===== config.mk =====
export PLATFORM = ihp-sg13g2
export DESIGN_NAME = vp2_top
export DESIGN_NICKNAME = d
export VERILOG_FILES = /design/src/rtl/vp2_pkg.sv /design/src/rtl/vp2_uart.sv /design/src/rtl/vp2_top.sv
export SDC_FILE = /design/constraint.sdc
export NUM_CORES = 1
export LEC_CHECK = 0
export BUFFER_PORTS_ARGS = -buffer_cell sg13g2_buf_4
export CAP_MARGIN = 5
export CORE_ASPECT_RATIO = 1.2
export CORE_UTILIZATION = 30
export DETAILED_ROUTE_END_ITERATION = 8
export SETUP_SLACK_MARGIN = 0.4
export SYNTH_ARGS = -nofsm -noshare
export SYNTH_HDL_FRONTEND = slang
export SYNTH_SLANG_ARGS = --single-unit

===== constraint.sdc =====
create_clock -name clk -period 3.24 [get_ports clk]
set_input_delay 0.324 -clock clk [delete_from_list [all_inputs] [get_ports clk]]
set_output_delay 0.324 -clock clk [all_outputs]
set_load 0.1 [all_outputs]

===== src/rtl/vp2_pkg.sv =====
`timescale 1ns/1ps
// vp2_pkg: opcodes, reply constants and parser state shared by the VP2 board top.
package vp2_pkg;

    localparam logic [7:0] OP_SPI      = 8'h00;
    localparam logic [7:0] OP_CS       = 8'h01;
    localparam logic [7:0] OP_OUT      = 8'h02;
    localparam logic [7:0] OP_DIV      = 8'h03;
    localparam logic [7:0] REPLY_BAD   = 8'h3F;
    localparam logic [7:0] SPI_DIV_RST = 8'd124;

    typedef enum logic [1:0] {CMD, DATA, EXEC, REPLY} parser_state_t;

    // Clocks per UART bit, rounded to nearest.
    function automatic int baud_div(input int clk_hz, input int baud);
        return (clk_hz + baud / 2) / baud;
    endfunction

endpackage


===== src/rtl/vp2_uart.sv =====
`timescale 1ns/1ps
// vp2_uart: 8N1 receiver (2-flop synchronizer, start re-check, stop validation)
// and 10-bit-frame transmitter for the host link.
module vp2_uart #(
    parameter int BAUD_DIV = 868
) (
    input  logic       clk,
    input  logic       rst_n,
    input  logic       i_rx,
    output logic       o_tx,
    output logic       o_rx_valid,
    output logic [7:0] o_rx_data,
    input  logic       i_tx_valid,
    input  logic [7:0] i_tx_data,
    output logic       o_tx_busy
);
    // Handshake: o_rx_valid strobes for one clock per good byte (no back-pressure);
    // a TX byte is taken on any clock where i_tx_valid is high and o_tx_busy is low.
    localparam logic [15:0] DIV_M1  = 16'(BAUD_DIV - 1);
    localparam logic [15:0] HALF_M1 = 16'(BAUD_DIV / 2 - 1);

    typedef enum logic [1:0] {RX_IDLE, RX_START, RX_DATA, RX_STOP} rx_state_t;

    rx_state_t   r_rx_state;
    rx_state_t   w_rx_next;
    logic        r_s1, r_s2, r_s3;
    logic [15:0] r_rx_cnt;
    logic [2:0]  r_rx_bit;
    logic [7:0]  r_rx_shift;
    logic        r_rx_valid;
    logic        w_bit_end;
    logic        w_half;

    logic        r_tx_busy;
    logic        r_tx_out;
    logic [8:0]  r_tx_shift;
    logic [15:0] r_tx_cnt;
    logic [3:0]  r_tx_bits;

    assign w_bit_end  = (r_rx_cnt == DIV_M1);
    assign w_half     = (r_rx_cnt == HALF_M1);
    assign o_rx_valid = r_rx_valid;
    assign o_rx_data  = r_rx_shift;
    assign o_tx       = r_tx_out;
    assign o_tx_busy  = r_tx_busy;

    always_comb begin
        w_rx_next = r_rx_state;
        case (r_rx_state)
            RX_IDLE:  if (r_s3 && !r_s2) w_rx_next = RX_START;
            RX_START: if (w_half) w_rx_next = r_s2 ? RX_IDLE : RX_DATA;
            RX_DATA:  if (w_bit_end && r_rx_bit == 3'd7) w_rx_next = RX_STOP;
            RX_STOP:  if (w_bit_end) w_rx_next = RX_IDLE;
            default:  w_rx_next = RX_IDLE;
        endcase
    end

    always_ff @(posedge clk or negedge rst_n) begin
        if (!rst_n) begin
            r_s1       <= 1'b1;
            r_s2       <= 1'b1;
            r_s3       <= 1'b1;
            r_rx_state <= RX_IDLE;
            r_rx_cnt   <= '0;
            r_rx_bit   <= '0;
            r_rx_shift <= '0;
            r_rx_valid <= 1'b0;
        end else begin
            r_s1       <= i_rx;
            r_s2       <= r_s1;
            r_s3       <= r_s2;
            r_rx_state <= w_rx_next;
            r_rx_valid <= 1'b0;
            // Counter restarts on every state change and every data bit boundary.
            if (r_rx_state == RX_IDLE || r_rx_state != w_rx_next ||
                (r_rx_state == RX_DATA && w_bit_end))
                r_rx_cnt <= '0;
            else
                r_rx_cnt <= r_rx_cnt + 16'd1;
            if (r_rx_state == RX_START)
                r_rx_bit <= '0;
            if (r_rx_state == RX_DATA && w_bit_end) begin
                r_rx_shift <= {r_s2, r_rx_shift[7:1]};
                r_rx_bit   <= r_rx_bit + 3'd1;
            end
            if (r_rx_state == RX_STOP && w_bit_end && r_s2)
                r_rx_valid <= 1'b1;
        end
    end

    always_ff @(posedge clk or negedge rst_n) begin
        if (!rst_n) begin
            r_tx_busy  <= 1'b0;
            r_tx_out   <= 1'b1;
            r_tx_shift <= '1;
            r_tx_cnt   <= '0;
            r_tx_bits  <= '0;
        end else if (!r_tx_busy) begin
            if (i_tx_valid) begin
                r_tx_busy  <= 1'b1;
                r_tx_out   <= 1'b0;
                r_tx_shift <= {1'b1, i_tx_data};
                r_tx_cnt   <= '0;
                r_tx_bits  <= '0;
            end
        end else if (r_tx_cnt == DIV_M1) begin
            r_tx_cnt <= '0;
            if (r_tx_bits == 4'd9) begin
                r_tx_busy <= 1'b0;
            end else begin
                r_tx_out   <= r_tx_shift[0];
                r_tx_shift <= {1'b1, r_tx_shift[8:1]};
                r_tx_bits  <= r_tx_bits + 4'd1;
            end
        end else begin
            r_tx_cnt <= r_tx_cnt + 16'd1;
        end
    end

endmodule


===== src/rtl/vp2_top.sv =====
`timescale 1ns/1ps
// vp2_top: VP2 board top. Decodes two-byte UART commands, drives the SD-card SPI
// port, LEDs and beeper, and answers every command with one reply byte.
module vp2_top
    import vp2_pkg::*;
#(
    parameter int CLK_HZ    = 100_000_000,
    parameter int BAUD      = 115200,
    parameter int BEEP_HALF = 50_000
) (
    input  logic          clk,
    input  logic          SYSRESET,
    input  logic          UART_RX,
    output logic          UART_TX,
    input  logic          SD_DI,
    output logic          SD_CLK,
    output logic          SD_DO,
    output logic          SD_CS,
    output logic          led1,
    output logic          led2,
    output logic          led3,
    output logic          led4,
    output logic          led5,
    output logic          beep,
    output parser_state_t o_dbg_state
);
    localparam int BAUD_DIV = baud_div(CLK_HZ, BAUD);
    localparam int BW       = $clog2(BEEP_HALF + 1);
    localparam logic [BW-1:0] BEEP_M1 = BW'(BEEP_HALF - 1);

    parser_state_t r_state;
    parser_state_t w_next;
    logic [7:0]    r_op;
    logic [7:0]    r_reply;
    logic [7:0]    r_div;
    logic [4:0]    r_leds;
    logic          r_beep_en;
    logic          r_cs;

    logic          w_rx_valid;
    logic [7:0]    w_rx_data;
    logic          w_tx_valid;
    logic [7:0]    w_tx_data;
    logic          w_tx_busy;
    logic          w_accept;
    logic          w_spi_start;

    logic          r_spi_busy;
    logic          r_spi_clk;
    logic          r_spi_do;
    logic [7:0]    r_spi_cnt;
    logic [7:0]    r_spi_cur_div;
    logic [3:0]    r_spi_half;
    logic [7:0]    r_spi_tx;
    logic [7:0]    r_spi_rx;

    logic [BW-1:0] r_beep_cnt;
    logic          r_beep;

    vp2_uart #(.BAUD_DIV(BAUD_DIV)) u_uart (
        .clk        (clk),
        .rst_n      (SYSRESET),
        .i_rx       (UART_RX),
        .o_tx       (UART_TX),
        .o_rx_valid (w_rx_valid),
        .o_rx_data  (w_rx_data),
        .i_tx_valid (w_tx_valid),
        .i_tx_data  (w_tx_data),
        .o_tx_busy  (w_tx_busy)
    );

    // Bytes arriving while the SPI or UART TX is busy are dropped.
    assign w_accept    = w_rx_valid && !r_spi_busy && !w_tx_busy;
    assign w_spi_start = (r_state == DATA) && w_accept && (r_op == OP_SPI);

    assign SD_CLK      = r_spi_clk;
    assign SD_DO       = r_spi_do;
    assign SD_CS       = r_cs;
    assign {led5, led4, led3, led2, led1} = r_leds;
    assign beep        = r_beep;
    assign o_dbg_state = r_state;

    always_comb begin
        w_next     = r_state;
        w_tx_valid = 1'b0;
        w_tx_data  = r_reply;
        case (r_state)
            CMD:  if (w_accept) w_next = DATA;
            DATA: if (w_accept) w_next = (r_op == OP_SPI) ? EXEC : REPLY;
            EXEC: if (!r_spi_busy) begin
                w_tx_data  = r_spi_rx;
                w_tx_valid = !w_tx_busy;
                w_next     = w_tx_busy ? REPLY : CMD;
            end
            REPLY: begin
                w_tx_valid = !w_tx_busy;
                if (!w_tx_busy) w_next = CMD;
            end
            default: w_next = CMD;
        endcase
    end

    always_ff @(posedge clk or negedge SYSRESET) begin
        if (!SYSRESET) begin
            r_state   <= CMD;
            r_op      <= '0;
            r_reply   <= '0;
            r_div     <= SPI_DIV_RST;
            r_leds    <= '0;
            r_beep_en <= 1'b0;
            r_cs      <= 1'b1;
        end else begin
            r_state <= w_next;
            if (r_state == CMD && w_accept)
                r_op <= w_rx_data;
            if (r_state == DATA && w_accept) begin
                case (r_op)
                    OP_SPI: ;
                    OP_CS: begin
                        r_cs    <= w_rx_data[0];
                        r_reply <= w_rx_data;
                    end
                    OP_OUT: begin
                        r_leds    <= w_rx_data[4:0];
                        r_beep_en <= w_rx_data[5];
                        r_reply   <= w_rx_data;
                    end
                    OP_DIV: begin
                        r_div   <= w_rx_data;
                        r_reply <= w_rx_data;
                    end
                    default: r_reply <= REPLY_BAD;
                endcase
            end
            if (r_state == EXEC && !r_spi_busy)
                r_reply <= r_spi_rx;
        end
    end

    // Mode 0 shifter: MISO captured on the rising SD_CLK, next MOSI bit on the falling one.
    always_ff @(posedge clk or negedge SYSRESET) begin
        if (!SYSRESET) begin
            r_spi_busy    <= 1'b0;
            r_spi_clk     <= 1'b0;
            r_spi_do      <= 1'b1;
            r_spi_cnt     <= '0;
            r_spi_cur_div <= SPI_DIV_RST;
            r_spi_half    <= '0;
            r_spi_tx      <= '0;
            r_spi_rx      <= '0;
        end else if (w_spi_start) begin
            r_spi_busy    <= 1'b1;
            r_spi_tx      <= w_rx_data;
            r_spi_do      <= w_rx_data[7];
            r_spi_cnt     <= '0;
            r_spi_half    <= '0;
            r_spi_cur_div <= r_div;
        end else if (r_spi_busy) begin
            if (r_spi_cnt == r_spi_cur_div) begin
                r_spi_cnt  <= '0;
                r_spi_half <= r_spi_half + 4'd1;
                r_spi_clk  <= ~r_spi_clk;
                if (!r_spi_clk) begin
                    r_spi_rx <= {r_spi_rx[6:0], SD_DI};
                end else begin
                    r_spi_tx <= {r_spi_tx[6:0], 1'b0};
                    r_spi_do <= (r_spi_half == 4'd15) ? 1'b1 : r_spi_tx[6];
                    if (r_spi_half == 4'd15) r_spi_busy <= 1'b0;
                end
            end else begin
                r_spi_cnt <= r_spi_cnt + 8'd1;
            end
        end
    end

    always_ff @(posedge clk or negedge SYSRESET) begin
        if (!SYSRESET) begin
            r_beep_cnt <= '0;
            r_beep     <= 1'b0;
        end else if (!r_beep_en) begin
            r_beep_cnt <= '0;
            r_beep     <= 1'b0;
        end else if (r_beep_cnt == BEEP_M1) begin
            r_beep_cnt <= '0;
            r_beep     <= ~r_beep;
        end else begin
            r_beep_cnt <= r_beep_cnt + 1'b1;
        end
    end

endmodule


==> results.toml, run 1 <==
[worst_setup_path]
crit_path_end_kind = "flip-flop"
critical_path.reg2reg.startpoint = "r_spi_cnt[1]"
path_depth = 5
setup.worst_path.start_class = "flip-flop"
r2r_setup_slack_ns = 1.40
path_common_cell = "sg13g2_mux2_1"
crit_path_class = "reg -> reg"
critical_path.n_buffers_inverters = 0
worstPathArrival_ns = 2.08
worstPathCellList = "xnor2_1 > nand4_1 > nor4_1 > mux2_1 > mux2_1"
cpMaxStageDelayCell = "sg13g2_nor4_1"
worst_r2r_endpoint = "r_spi_tx[3]"
critPathLaunch = "r_spi_cnt[1]"
critical_path_required_ns = 3.48
critPathTopFamily = "simple AND/OR/NAND/NOR gates"
crit_path_max_fanout = 7
cpPeakStageDelay_ns = 0.69
r2r.worst_path.cells = 5

[routing]
drtPass1Iterations = 4
detailedRoute.firstIterationViolations = 199
metal2Wirelength_um = 11600
route.final.wire_length_um = 20100
viasPerCell = 6.38
total_number_of_vias = 5008
wl_metal3_um = 8130
ant_nets = 0
dr_wl_cell_um = 25.6
drt_drc_violations_left = 0
dr_wl_metal4_um = 397

[floorplanning]
core-area_um2 = 43700
floorplan.die.width_um = 228
well_tap_count = 0
die_span_in_y_um = 267
boundaryPins = 16
floorplan.initialDensity_pct = 30.7
row_count = 60
dieArea_um2 = 60800

[cts]
clk_pin_slew_worst_paths_ns = 0.03
clkLatencyLatePin_ns = 0.37
tritoncts_buffer_count = 49
hold_buffers = 0
cts.repair_timing.setup_buffer_count = 0
cts_max_level = 5
ctsResizeCount = 0
ctsRootBufferMaster = "sg13g2_buf_8"
clockBufferDepth = 3
cts_num_sinks = 151
tritoncts = "built"

[power_and_ir_drop]
power.density_nw_per_um2 = 317
leakagePower_nw = 1880
irDropWorstVdd_mv = 4.47
post-layout-total-power_mw = 4.77

[layout]
nNetsFinal = 782
final.fill_count = 2722
num_antenna_cells = 0
final_layout_size_suffix_gt1_share_pct = 9.55
area_growth_pct = 12.1

[synth]
netlist_area_um2 = 13400
synth_warnings = 1
synthesized_nets = 719
syn_inst = 715
post-synth-top-area-cell = "sg13g2_dfrbpq_1"
number_of_distinct_standard_cells_referenced_by_the_synthesized_netlist = 34
synth_top_flop_cell = "sg13g2_dfrbpq_1"
synth_sequential_area_ratio_pct = 55.1
synth_seq_cells = 151
avgSynthCellArea_um2 = 18.8
synth.top_cells.by_area = "sg13g2_dfrbpq_1 55%, sg13g2_mux2_1 9.1%, sg13g2_nand2_1 4.1%"
synth_top_cell_area_share_pct = 55.1

[timing]
max_slew.worst_pin.slew_ns = 0.982
timing.setup.tns_ns = 0
fmax_mhz = 545
finalCritPeriodShare_pct = 56.6
fin_worst_hold_slack_ns = 0.0739
setup_viol = 0
final_report_hold_violation_count = 0
clock_period_minus_worst_slack_ns = 1.84
clock_skew_ns = 0.0110
rsz0062_at_grt = "no"
fanout_violations = 1
drv_slew = 0
maxSlewHeadroom_pct = 60.8

[status]
run_status = "complete, but fails checks"
failed_checks = "fanout limit"

[global_routing]
vias_in_the_first_global_route = 5266
largest_net_degree_at_the_start_of_global_routing = 17
number_of_antenna_violations_at_the_first_check_in_global_routing = 0
gr-total-overflow = 0
global_route.usage.total_pct = 4.51
grt_pass1_wl_um = 33000

[hold_path]
timing.hold.worst.start = "UART_RX"
type_of_the_tightest_min_delay_check = "in -> reg"
hold_path_depth = 2
timing.hold.worst_endpoint = "u_uart.r_s1"

[placement]
placement.io_buffers = 15
dp_wirelength_um = 14400
finalWeightedCongestion = 0.459

[flow_run]
max_cap_viol_count = 0
==> area by class of cell <==
type	count	area, um^2	share of cell area [%]
clock buffers	49	1500	10.0
clock inverters	9	49.0	0.326
inverters	32	174	1.16
multi-input cells	482	5360	35.6
flip-flops and latches	151	7400	49.2
repair buffers	62	562	3.74
==> sequential cells by signal, summed over array words and instances, names as in the netlist, 2 cells and up <==
register and cells:
r_beep_cnt 16, u_uart.r_rx_cnt 16, u_uart.r_tx_cnt 16, r_div 8, r_op 8, r_reply 8
r_spi_cnt 8, r_spi_cur_div 8, r_spi_rx 8, u_uart.o_rx_data 8, u_uart.r_tx_shift 8, r_spi_tx 7
r_leds 5, r_spi_half 4, u_uart.r_tx_bits 4, u_uart.r_rx_bit 3, o_dbg_state 2, u_uart.r_rx_state 2
==> worst register-to-register path: stages, from the launching register on <==
cell	delay (ns)
sg13g2_dfrbpq_1	0.24
sg13g2_xnor2_1	0.12
sg13g2_nand4_1	0.25
sg13g2_nor4_1	0.69
sg13g2_mux2_1	0.29
sg13g2_mux2_1	0.12
==> per-stage QoR <==
stage / cell area, um^2 / setup WS [ns] / utilization (%) / cells
CTS: 15000 / 1.37 / 34.5 / 785
global placement: 13500 / 1.41 / 30.9 / 727
global route: 15000 / 1.25 / 34.5 / 785
finish: 15000 / 1.40 / 34.5 / 785
detailed placement: 13500 / 1.41 / 30.9 / 727
floorplan: 13400 / 1.66 / - / 715
==> power by group <==
group	internal (mW)	switching, mW	total [mW]
logic	0.0290	0.0480	0.0772
registers	2.56	0.0222	2.58
clock network	1.47	0.638	2.11
==> worst max-delay path by stage <==
| stage | slack (ns) | endpoint |
|---|---|---|
| final | 1.40 | r_spi_tx[3] |
| after global routing | 1.25 | r_spi_tx[3] |
| after CTS | 1.37 | r_spi_tx[3] |
| after detailed placement | 1.41 | r_spi_tx[3] |
| after global placement | 1.41 | r_spi_tx[2] |
| after floorplan | 1.66 | r_spi_cur_div[5] |
==> cells by family (layout without fill, tap and decap cells) <==
family	Yosys count	after routing	synth area share [%]
AO/OA/AOI/OAI	88	88	6.46
XOR/XNOR	56	56	6.06
buffers and inverters	82	152	4.95
flip-flops	151	151	55.1
multiplexers	67	67	9.06
AND/OR/NAND/NOR	271	271	18.4
==> placed cells by master, fill, tap and decap left out, types with 3 or more instances in the layout <==
| cell | synthesis | final |
|---|---|---|
| sg13g2_mux2_1 | 67 | 67 |
| sg13g2_buf_16 | 0 | 16 |
| sg13g2_inv_1 | 32 | 41 |
| sg13g2_and4_1 | 8 | 8 |
| sg13g2_xnor2_1 | 34 | 34 |
| sg13g2_nor2_1 | 43 | 43 |
| sg13g2_nor4_1 | 9 | 9 |
| sg13g2_xor2_1 | 22 | 22 |
| sg13g2_nand2b_1 | 11 | 11 |
| sg13g2_nor3_1 | 14 | 14 |
| sg13g2_dfrbpq_1 | 151 | 151 |
| sg13g2_nand3b_1 | 5 | 5 |
| sg13g2_a21oi_1 | 11 | 11 |
| sg13g2_or2_1 | 5 | 5 |
| sg13g2_and2_1 | 20 | 20 |
| sg13g2_nor2b_1 | 9 | 9 |
| sg13g2_or3_1 | 4 | 4 |
| sg13g2_and3_1 | 3 | 3 |
| sg13g2_a21o_1 | 8 | 8 |
| sg13g2_buf_4 | 5 | 15 |
| sg13g2_a221oi_1 | 4 | 4 |
| sg13g2_a22oi_1 | 10 | 10 |
| sg13g2_nand3_1 | 38 | 38 |
| sg13g2_buf_8 | 4 | 33 |
| sg13g2_o21ai_1 | 55 | 55 |
| sg13g2_nand2_1 | 76 | 76 |
| sg13g2_buf_1 | 27 | 45 |
| sg13g2_nor4_2 | 5 | 5 |
| sg13g2_nand4_1 | 15 | 15 |
==> metal layers <==
layer,vias up,share of wire [%],global-route usage [%]
Metal1,2703,-,-
Metal2,2241,57,11.5
Metal3,62,40,6.86
Metal4,2,2.0,0.0842
Metal5,-,0.16,0
==> synthesized netlist by cell type (2+ instances only) <==
library cell / n
sg13g2_buf_2: 14
sg13g2_buf_4: 5
sg13g2_nand2_1: 76
sg13g2_a21oi_1: 11
sg13g2_nor2_1: 43
sg13g2_and2_1: 20
sg13g2_a22oi_1: 10
sg13g2_buf_8: 4
sg13g2_dfrbpq_1: 151
sg13g2_nand4_1: 15
sg13g2_or2_1: 5
sg13g2_buf_1: 27
sg13g2_nand3b_1: 5
sg13g2_nand3_1: 38
sg13g2_and4_1: 8
sg13g2_nor4_1: 9
sg13g2_nor4_2: 5
sg13g2_a21o_1: 8
sg13g2_nor2b_1: 9
sg13g2_mux2_1: 67
sg13g2_and3_1: 3
sg13g2_xnor2_1: 34
sg13g2_or4_1: 2
sg13g2_a221oi_1: 4
sg13g2_xor2_1: 22
sg13g2_o21ai_1: 55
sg13g2_or3_1: 4
sg13g2_nor3_1: 14
sg13g2_inv_1: 32
sg13g2_nand2b_1: 11
Power figures use the tool's default switching activity.
==> run 2: changes to the inputs <==
==> constraint.sdc (replaced) <==
create_clock -name clk -period 1.5 [get_ports clk]
set_input_delay 0.15 -clock clk [delete_from_list [all_inputs] [get_ports clk]]
set_output_delay 0.15 -clock clk [all_outputs]
set_load 0.1 [all_outputs]
==> results.toml, run 2 (synthesis results as in run 1) <==
[status]
run_status = "complete, but fails checks"
failed_checks = "fanout limit"

[layout]
final_core_utilization_pct = 39.0
fin_cells = 935
area_growth_pct = 26.9
nNetsFinal = 930
multi_input_comb_area_um2 = 5630
final.fill_count = 2608
mostFrequentLayoutCell = "sg13g2_buf_1"
largestRegisters = "r_beep_cnt x16, u_uart.r_rx_cnt x16, u_uart.r_tx_cnt x16"
commonest_cells_after_routing_fill_and_taps_aside = "131 x sg13g2_buf_1, 106 x sg13g2_dfrbpq_1, 67 x sg13g2_mux2_1, 65 x sg13g2_nand2_1, 57 x sg13g2_buf_8"
layout.area.seq_um2 = 7480
num_antenna_cells = 0
final_layout_size_suffix_gt1_share_pct = 25.9

[routing]
route.final.wire_length_um = 22400
total_number_of_vias = 5634
dr_wl_metal4_um = 557
drtPass1Iterations = 4
detailedRoute.firstIterationViolations = 319
metal2Wirelength_um = 13100
wl_metal3_um = 8740
viasPerCell = 6.03
ant_nets = 0
dr_wl_cell_um = 23.9
drt_drc_violations_left = 0

[hold_path]
type_of_the_tightest_min_delay_check = "reg -> reg"

[worst_setup_path]
cpMaxStageDelayCell = "sg13g2_or4_1"
r2r_setup_slack_ns = 0.21
setup.worst_path.start_class = "flip-flop"
cp-endpoint = "r_div[3]"
r2r.worst_path.cells = 7
worstPathCellList = "or4_1 > nor4_2 > buf_1 > nand3_1 > buf_2 > buf_4 > o21ai_1"
crit_path_class = "reg -> reg"
critPathLaunch = "r_op[5]"
critical_path.reg2reg.startpoint = "r_op[5]"
crit_path_max_fanout = 5
critPathTopFamily = "simple AND/OR/NAND/NOR gates"
critical_path.n_buffers_inverters = 3
crit_path_end_kind = "flip-flop"
cpPeakStageDelay_ns = 0.24
worstPathArrival_ns = 1.52
path_depth = 7
worst_r2r_endpoint = "r_div[3]"
critical_path_required_ns = 1.73

[cts]
clockBufferDepth = 3
cts_num_sinks = 151
clkLatencyLatePin_ns = 0.37
tritoncts_buffer_count = 49
cts_max_level = 5
clk_pin_slew_worst_paths_ns = 0.03
ctsRootBufferMaster = "sg13g2_buf_8"
tritoncts = "built"

[floorplanning]
row_count = 60
dieArea_um2 = 60800
boundaryPins = 16
core-area_um2 = 43700
floorplan.die.width_um = 228
die_span_in_y_um = 267
floorplan.initialDensity_pct = 30.7
well_tap_count = 0

[timing]
finalCritPeriodShare_pct = 86.2
fmax_mhz = 773
fanout_violations = 1
final_report_hold_violation_count = 0
rsz0062_at_grt = "yes"
clock_period_minus_worst_slack_ns = 1.29
drv_slew = 0
max_slew.worst_pin.slew_ns = 0.261
clock_skew_ns = 0.0142
maxSlewHeadroom_pct = 89.6
timing.setup.tns_ns = 0
setup_viol = 0

[power_and_ir_drop]
irDropWorstVdd_mv = 12.4
leakagePower_nw = 1790
power.density_nw_per_um2 = 611

[global_routing]
number_of_antenna_violations_at_the_first_check_in_global_routing = 0
grt_pass1_wl_um = 35500
global_route.usage.total_pct = 4.87
vias_in_the_first_global_route = 5702
largest_net_degree_at_the_start_of_global_routing = 17
gr-total-overflow = 0

[placement]
dp_wirelength_um = 14400
place_inst = 752
placement.io_buffers = 15
finalWeightedCongestion = 0.453

[flow_run]
max_cap_viol_count = 0
[run 2: repair_timing]
item,4_1_cts,5_1_grt
resized for setup,94,69
pin swaps,50,72
hold endpoints to repair,3,0
hold buffers,3,0
setup buffers,78,42
setup endpoints to repair,124,135
[run 2: routing by layer]
metal / up-vias / share of wire, % / track usage, %
Metal1: 2993 / - / -
Metal2: 2529 / 58 / 12.7
Metal3: 109 / 39 / 7.20
Metal4: 3 / 2.5 / 0.112
Metal5: - / 0.17 / 0
[run 2: report_power, final]
group	internal [mW]	switching [mW]	total (mW)
Combinational	0.111	0.141	0.252
Sequential	5.55	0.0363	5.58
Clock	3.19	1.38	4.57
[run 2: worst min-delay path by stage]
stage           startpoint     endpoint  cells after the start
6_report       u_uart.r_s1  u_uart.r_s2                      0
3_3_place_gp   u_uart.r_s1  u_uart.r_s2                      0
5_1_grt        u_uart.r_s1  u_uart.r_s2                      0
3_5_place_dp   u_uart.r_s1  u_uart.r_s2                      0
2_1_floorplan  u_uart.r_s1  u_uart.r_s2                      0
4_1_cts        u_uart.r_s1  u_uart.r_s2                      0
[run 2: cell type report]
cell class,instances,area share (%)
multi-input cells,482,33.1
clock inverters,9,0.288
clock buffers,51,8.92
repair buffers,210,12.8
inverters,32,1.04
flip-flops and latches,151,43.9
[run 2: per-stage QoR]
step           hold slack (ns)  area (um^2)  total power, mW  worst slack [ns]
2_1_floorplan            0.184        13600             5.71             0.166
3_3_place_gp             0.204        13800             5.80             0.203
3_5_place_dp             0.204        13800             5.80             0.178
4_1_cts                  0.208        16400             10.4             0.255
5_1_grt                  0.213        17000             10.7             0.153
6_report                 0.205        17000             10.4             0.206
==> run 3: changes to the inputs <==
--- a/config.mk
+++ b/config.mk
@@ -10,6 +10,7 @@
 export CORE_ASPECT_RATIO = 1.2
 export CORE_UTILIZATION = 30
 export DETAILED_ROUTE_END_ITERATION = 8
+export GPL_TIMING_DRIVEN = 0
 export SETUP_SLACK_MARGIN = 0.4
 export SYNTH_ARGS = -nofsm -noshare
 export SYNTH_HDL_FRONTEND = slang
==> results.toml, run 3 (synthesis results as in run 1) <==
[status]
run_status = "complete, but fails checks"
failed_checks = "fanout limit"

[routing]
dr_wl_cell_um = 25.5
total_number_of_vias = 5761
detailedRoute.firstIterationViolations = 281
route.final.wire_length_um = 24200
drt_drc_violations_left = 0
drtPass1Iterations = 4
ant_nets = 0
viasPerCell = 6.07

[timing]
clock_period_minus_worst_slack_ns = 1.41
max_slew.worst_pin.slew_ns = 0.264
rsz0062_at_grt = "yes"
fanout_violations = 1
setup_viol = 0
fin_worst_hold_slack_ns = 0.190
final_critical_path_setup_slack_ns = 0.0909
finalCritPeriodShare_pct = 93.9
maxSlewHeadroom_pct = 89.5
drv_slew = 0
fmax_mhz = 710
final_report_hold_violation_count = 0
clock_skew_ns = 0.0118

[power_and_ir_drop]
leakagePower_nw = 1770
power.density_nw_per_um2 = 588
irDropWorstVdd_mv = 5.45
post-layout-total-power_mw = 10.5

[worst_setup_path]
setup.worst_path.start_class = "flip-flop"
crit_path_class = "reg -> reg"
crit_path_end_kind = "flip-flop"
critical_path.reg2reg.startpoint = "r_op[5]"
critical_path_required_ns = 1.75
critPathLaunch = "r_op[5]"
worstPathArrival_ns = 1.66
crit_path_max_fanout = 6

[cts]
clkLatencyLatePin_ns = 0.37
clockBufferDepth = 3
tritoncts = "built"
ctsRootBufferMaster = "sg13g2_buf_8"
cts_num_sinks = 151
clk_pin_slew_worst_paths_ns = 0.03
tritoncts_buffer_count = 49
cts_max_level = 5

[floorplanning]
floorplan.initialDensity_pct = 30.7
die_span_in_y_um = 267
floorplan.die.width_um = 228
core-area_um2 = 43700
well_tap_count = 0
boundaryPins = 16
row_count = 60
dieArea_um2 = 60800

[global_routing]
vias_in_the_first_global_route = 5919
gr-total-overflow = 0
grt_pass1_wl_um = 38100
global_route.usage.total_pct = 5.25
largest_net_degree_at_the_start_of_global_routing = 17
number_of_antenna_violations_at_the_first_check_in_global_routing = 0

[flow_run]
max_cap_viol_count = 0

[layout]
area_growth_pct = 32.3
nNetsFinal = 946
commonest_cells_after_routing_fill_and_taps_aside = "121 x sg13g2_buf_1, 118 x sg13g2_dfrbpq_1, 81 x sg13g2_buf_8, 67 x sg13g2_mux2_1, 64 x sg13g2_nand2_1"
largestRegisters = "r_beep_cnt x16, u_uart.r_rx_cnt x16, u_uart.r_tx_cnt x16"
mostFrequentLayoutCell = "sg13g2_buf_1"
final_layout_size_suffix_gt1_share_pct = 26.4
num_antenna_cells = 0

[hold_path]
type_of_the_tightest_min_delay_check = "reg -> reg"
timing.hold.worst.start = "u_uart.r_s1"

[placement]
finalWeightedCongestion = 0.449
dpl_worst_slack_ns = -0.296
placement.io_buffers = 15
dp_wirelength_um = 15100
[run 3: worst max-delay path, cell delays in order (launching register included)]
cell,delay [ns]
sg13g2_dfrbpq_1,0.17
sg13g2_or4_1,0.22
sg13g2_buf_8,0.09
sg13g2_nor4_2,0.18
sg13g2_buf_1,0.13
sg13g2_buf_1,0.09
sg13g2_nand3b_1,0.13
sg13g2_buf_4,0.14
sg13g2_mux2_1,0.14
[run 3: final cells by class]
cell class	count	area, um^2
Fill cell	2559	25900
Sequential cell	151	7460
Multi-Input combinational cell	482	5620
Timing Repair Buffer	176	2150
Clock buffer	49	1500
Buffer	50	804
Inverter	32	180
Clock inverter	9	49.0
[run 3: what timing repair did]
action / CTS / global route
resized for setup: 135 / 62
setup endpoints to repair: 133 / 139
hold buffers: 2 / 0
pin swaps: 57 / 39
setup buffers: 81 / 32
endpoints found under the hold margin: 2 / 0
[run 3: per-stage QoR]
stage | instance area [um^2] | cells | TNS (ns) | util (%)
finish | 17800 | 949 | 0 | 40.7
global route | 17800 | 949 | 0 | 40.7
CTS | 17100 | 917 | 0 | 39.2
detailed placement | 14100 | 776 | -5.15 | 32.4
global placement | 13800 | 730 | 0 | 31.6
floorplan | 13600 | 715 | 0 | -
[run 3: per-layer routing]
layer   routed length (um)  GRT usage [%]  vias to the layer above
Metal5                  17              0                        -
Metal4                 850          0.175                        2
Metal3                9540           7.75                      126
Metal2               13800           13.6                     2601
Metal1                   -              -                     3032
[run 3: worst paths after layout]
kind | depth (start not counted) | to | slack [ns]
setup / recovery | 8 | r_leds[1] | 0.09
min in group asynchronous | 3 | r_beep_cnt[9] | 0.30
max in group asynchronous | 5 | r_spi_cnt[0] | 0.61
setup reg to reg | 8 | r_leds[1] | 0.09
hold / removal | 0 | u_uart.r_s2 | 0.19
hold reg to reg | 0 | u_uart.r_s2 | 0.19
[run 3: power breakdown]
group	switching [mW]	internal (mW)	total, mW
clock	1.42	3.18	4.60
combinational	0.144	0.134	0.278
sequential	0.0386	5.54	5.58
total	1.60	8.85	10.5
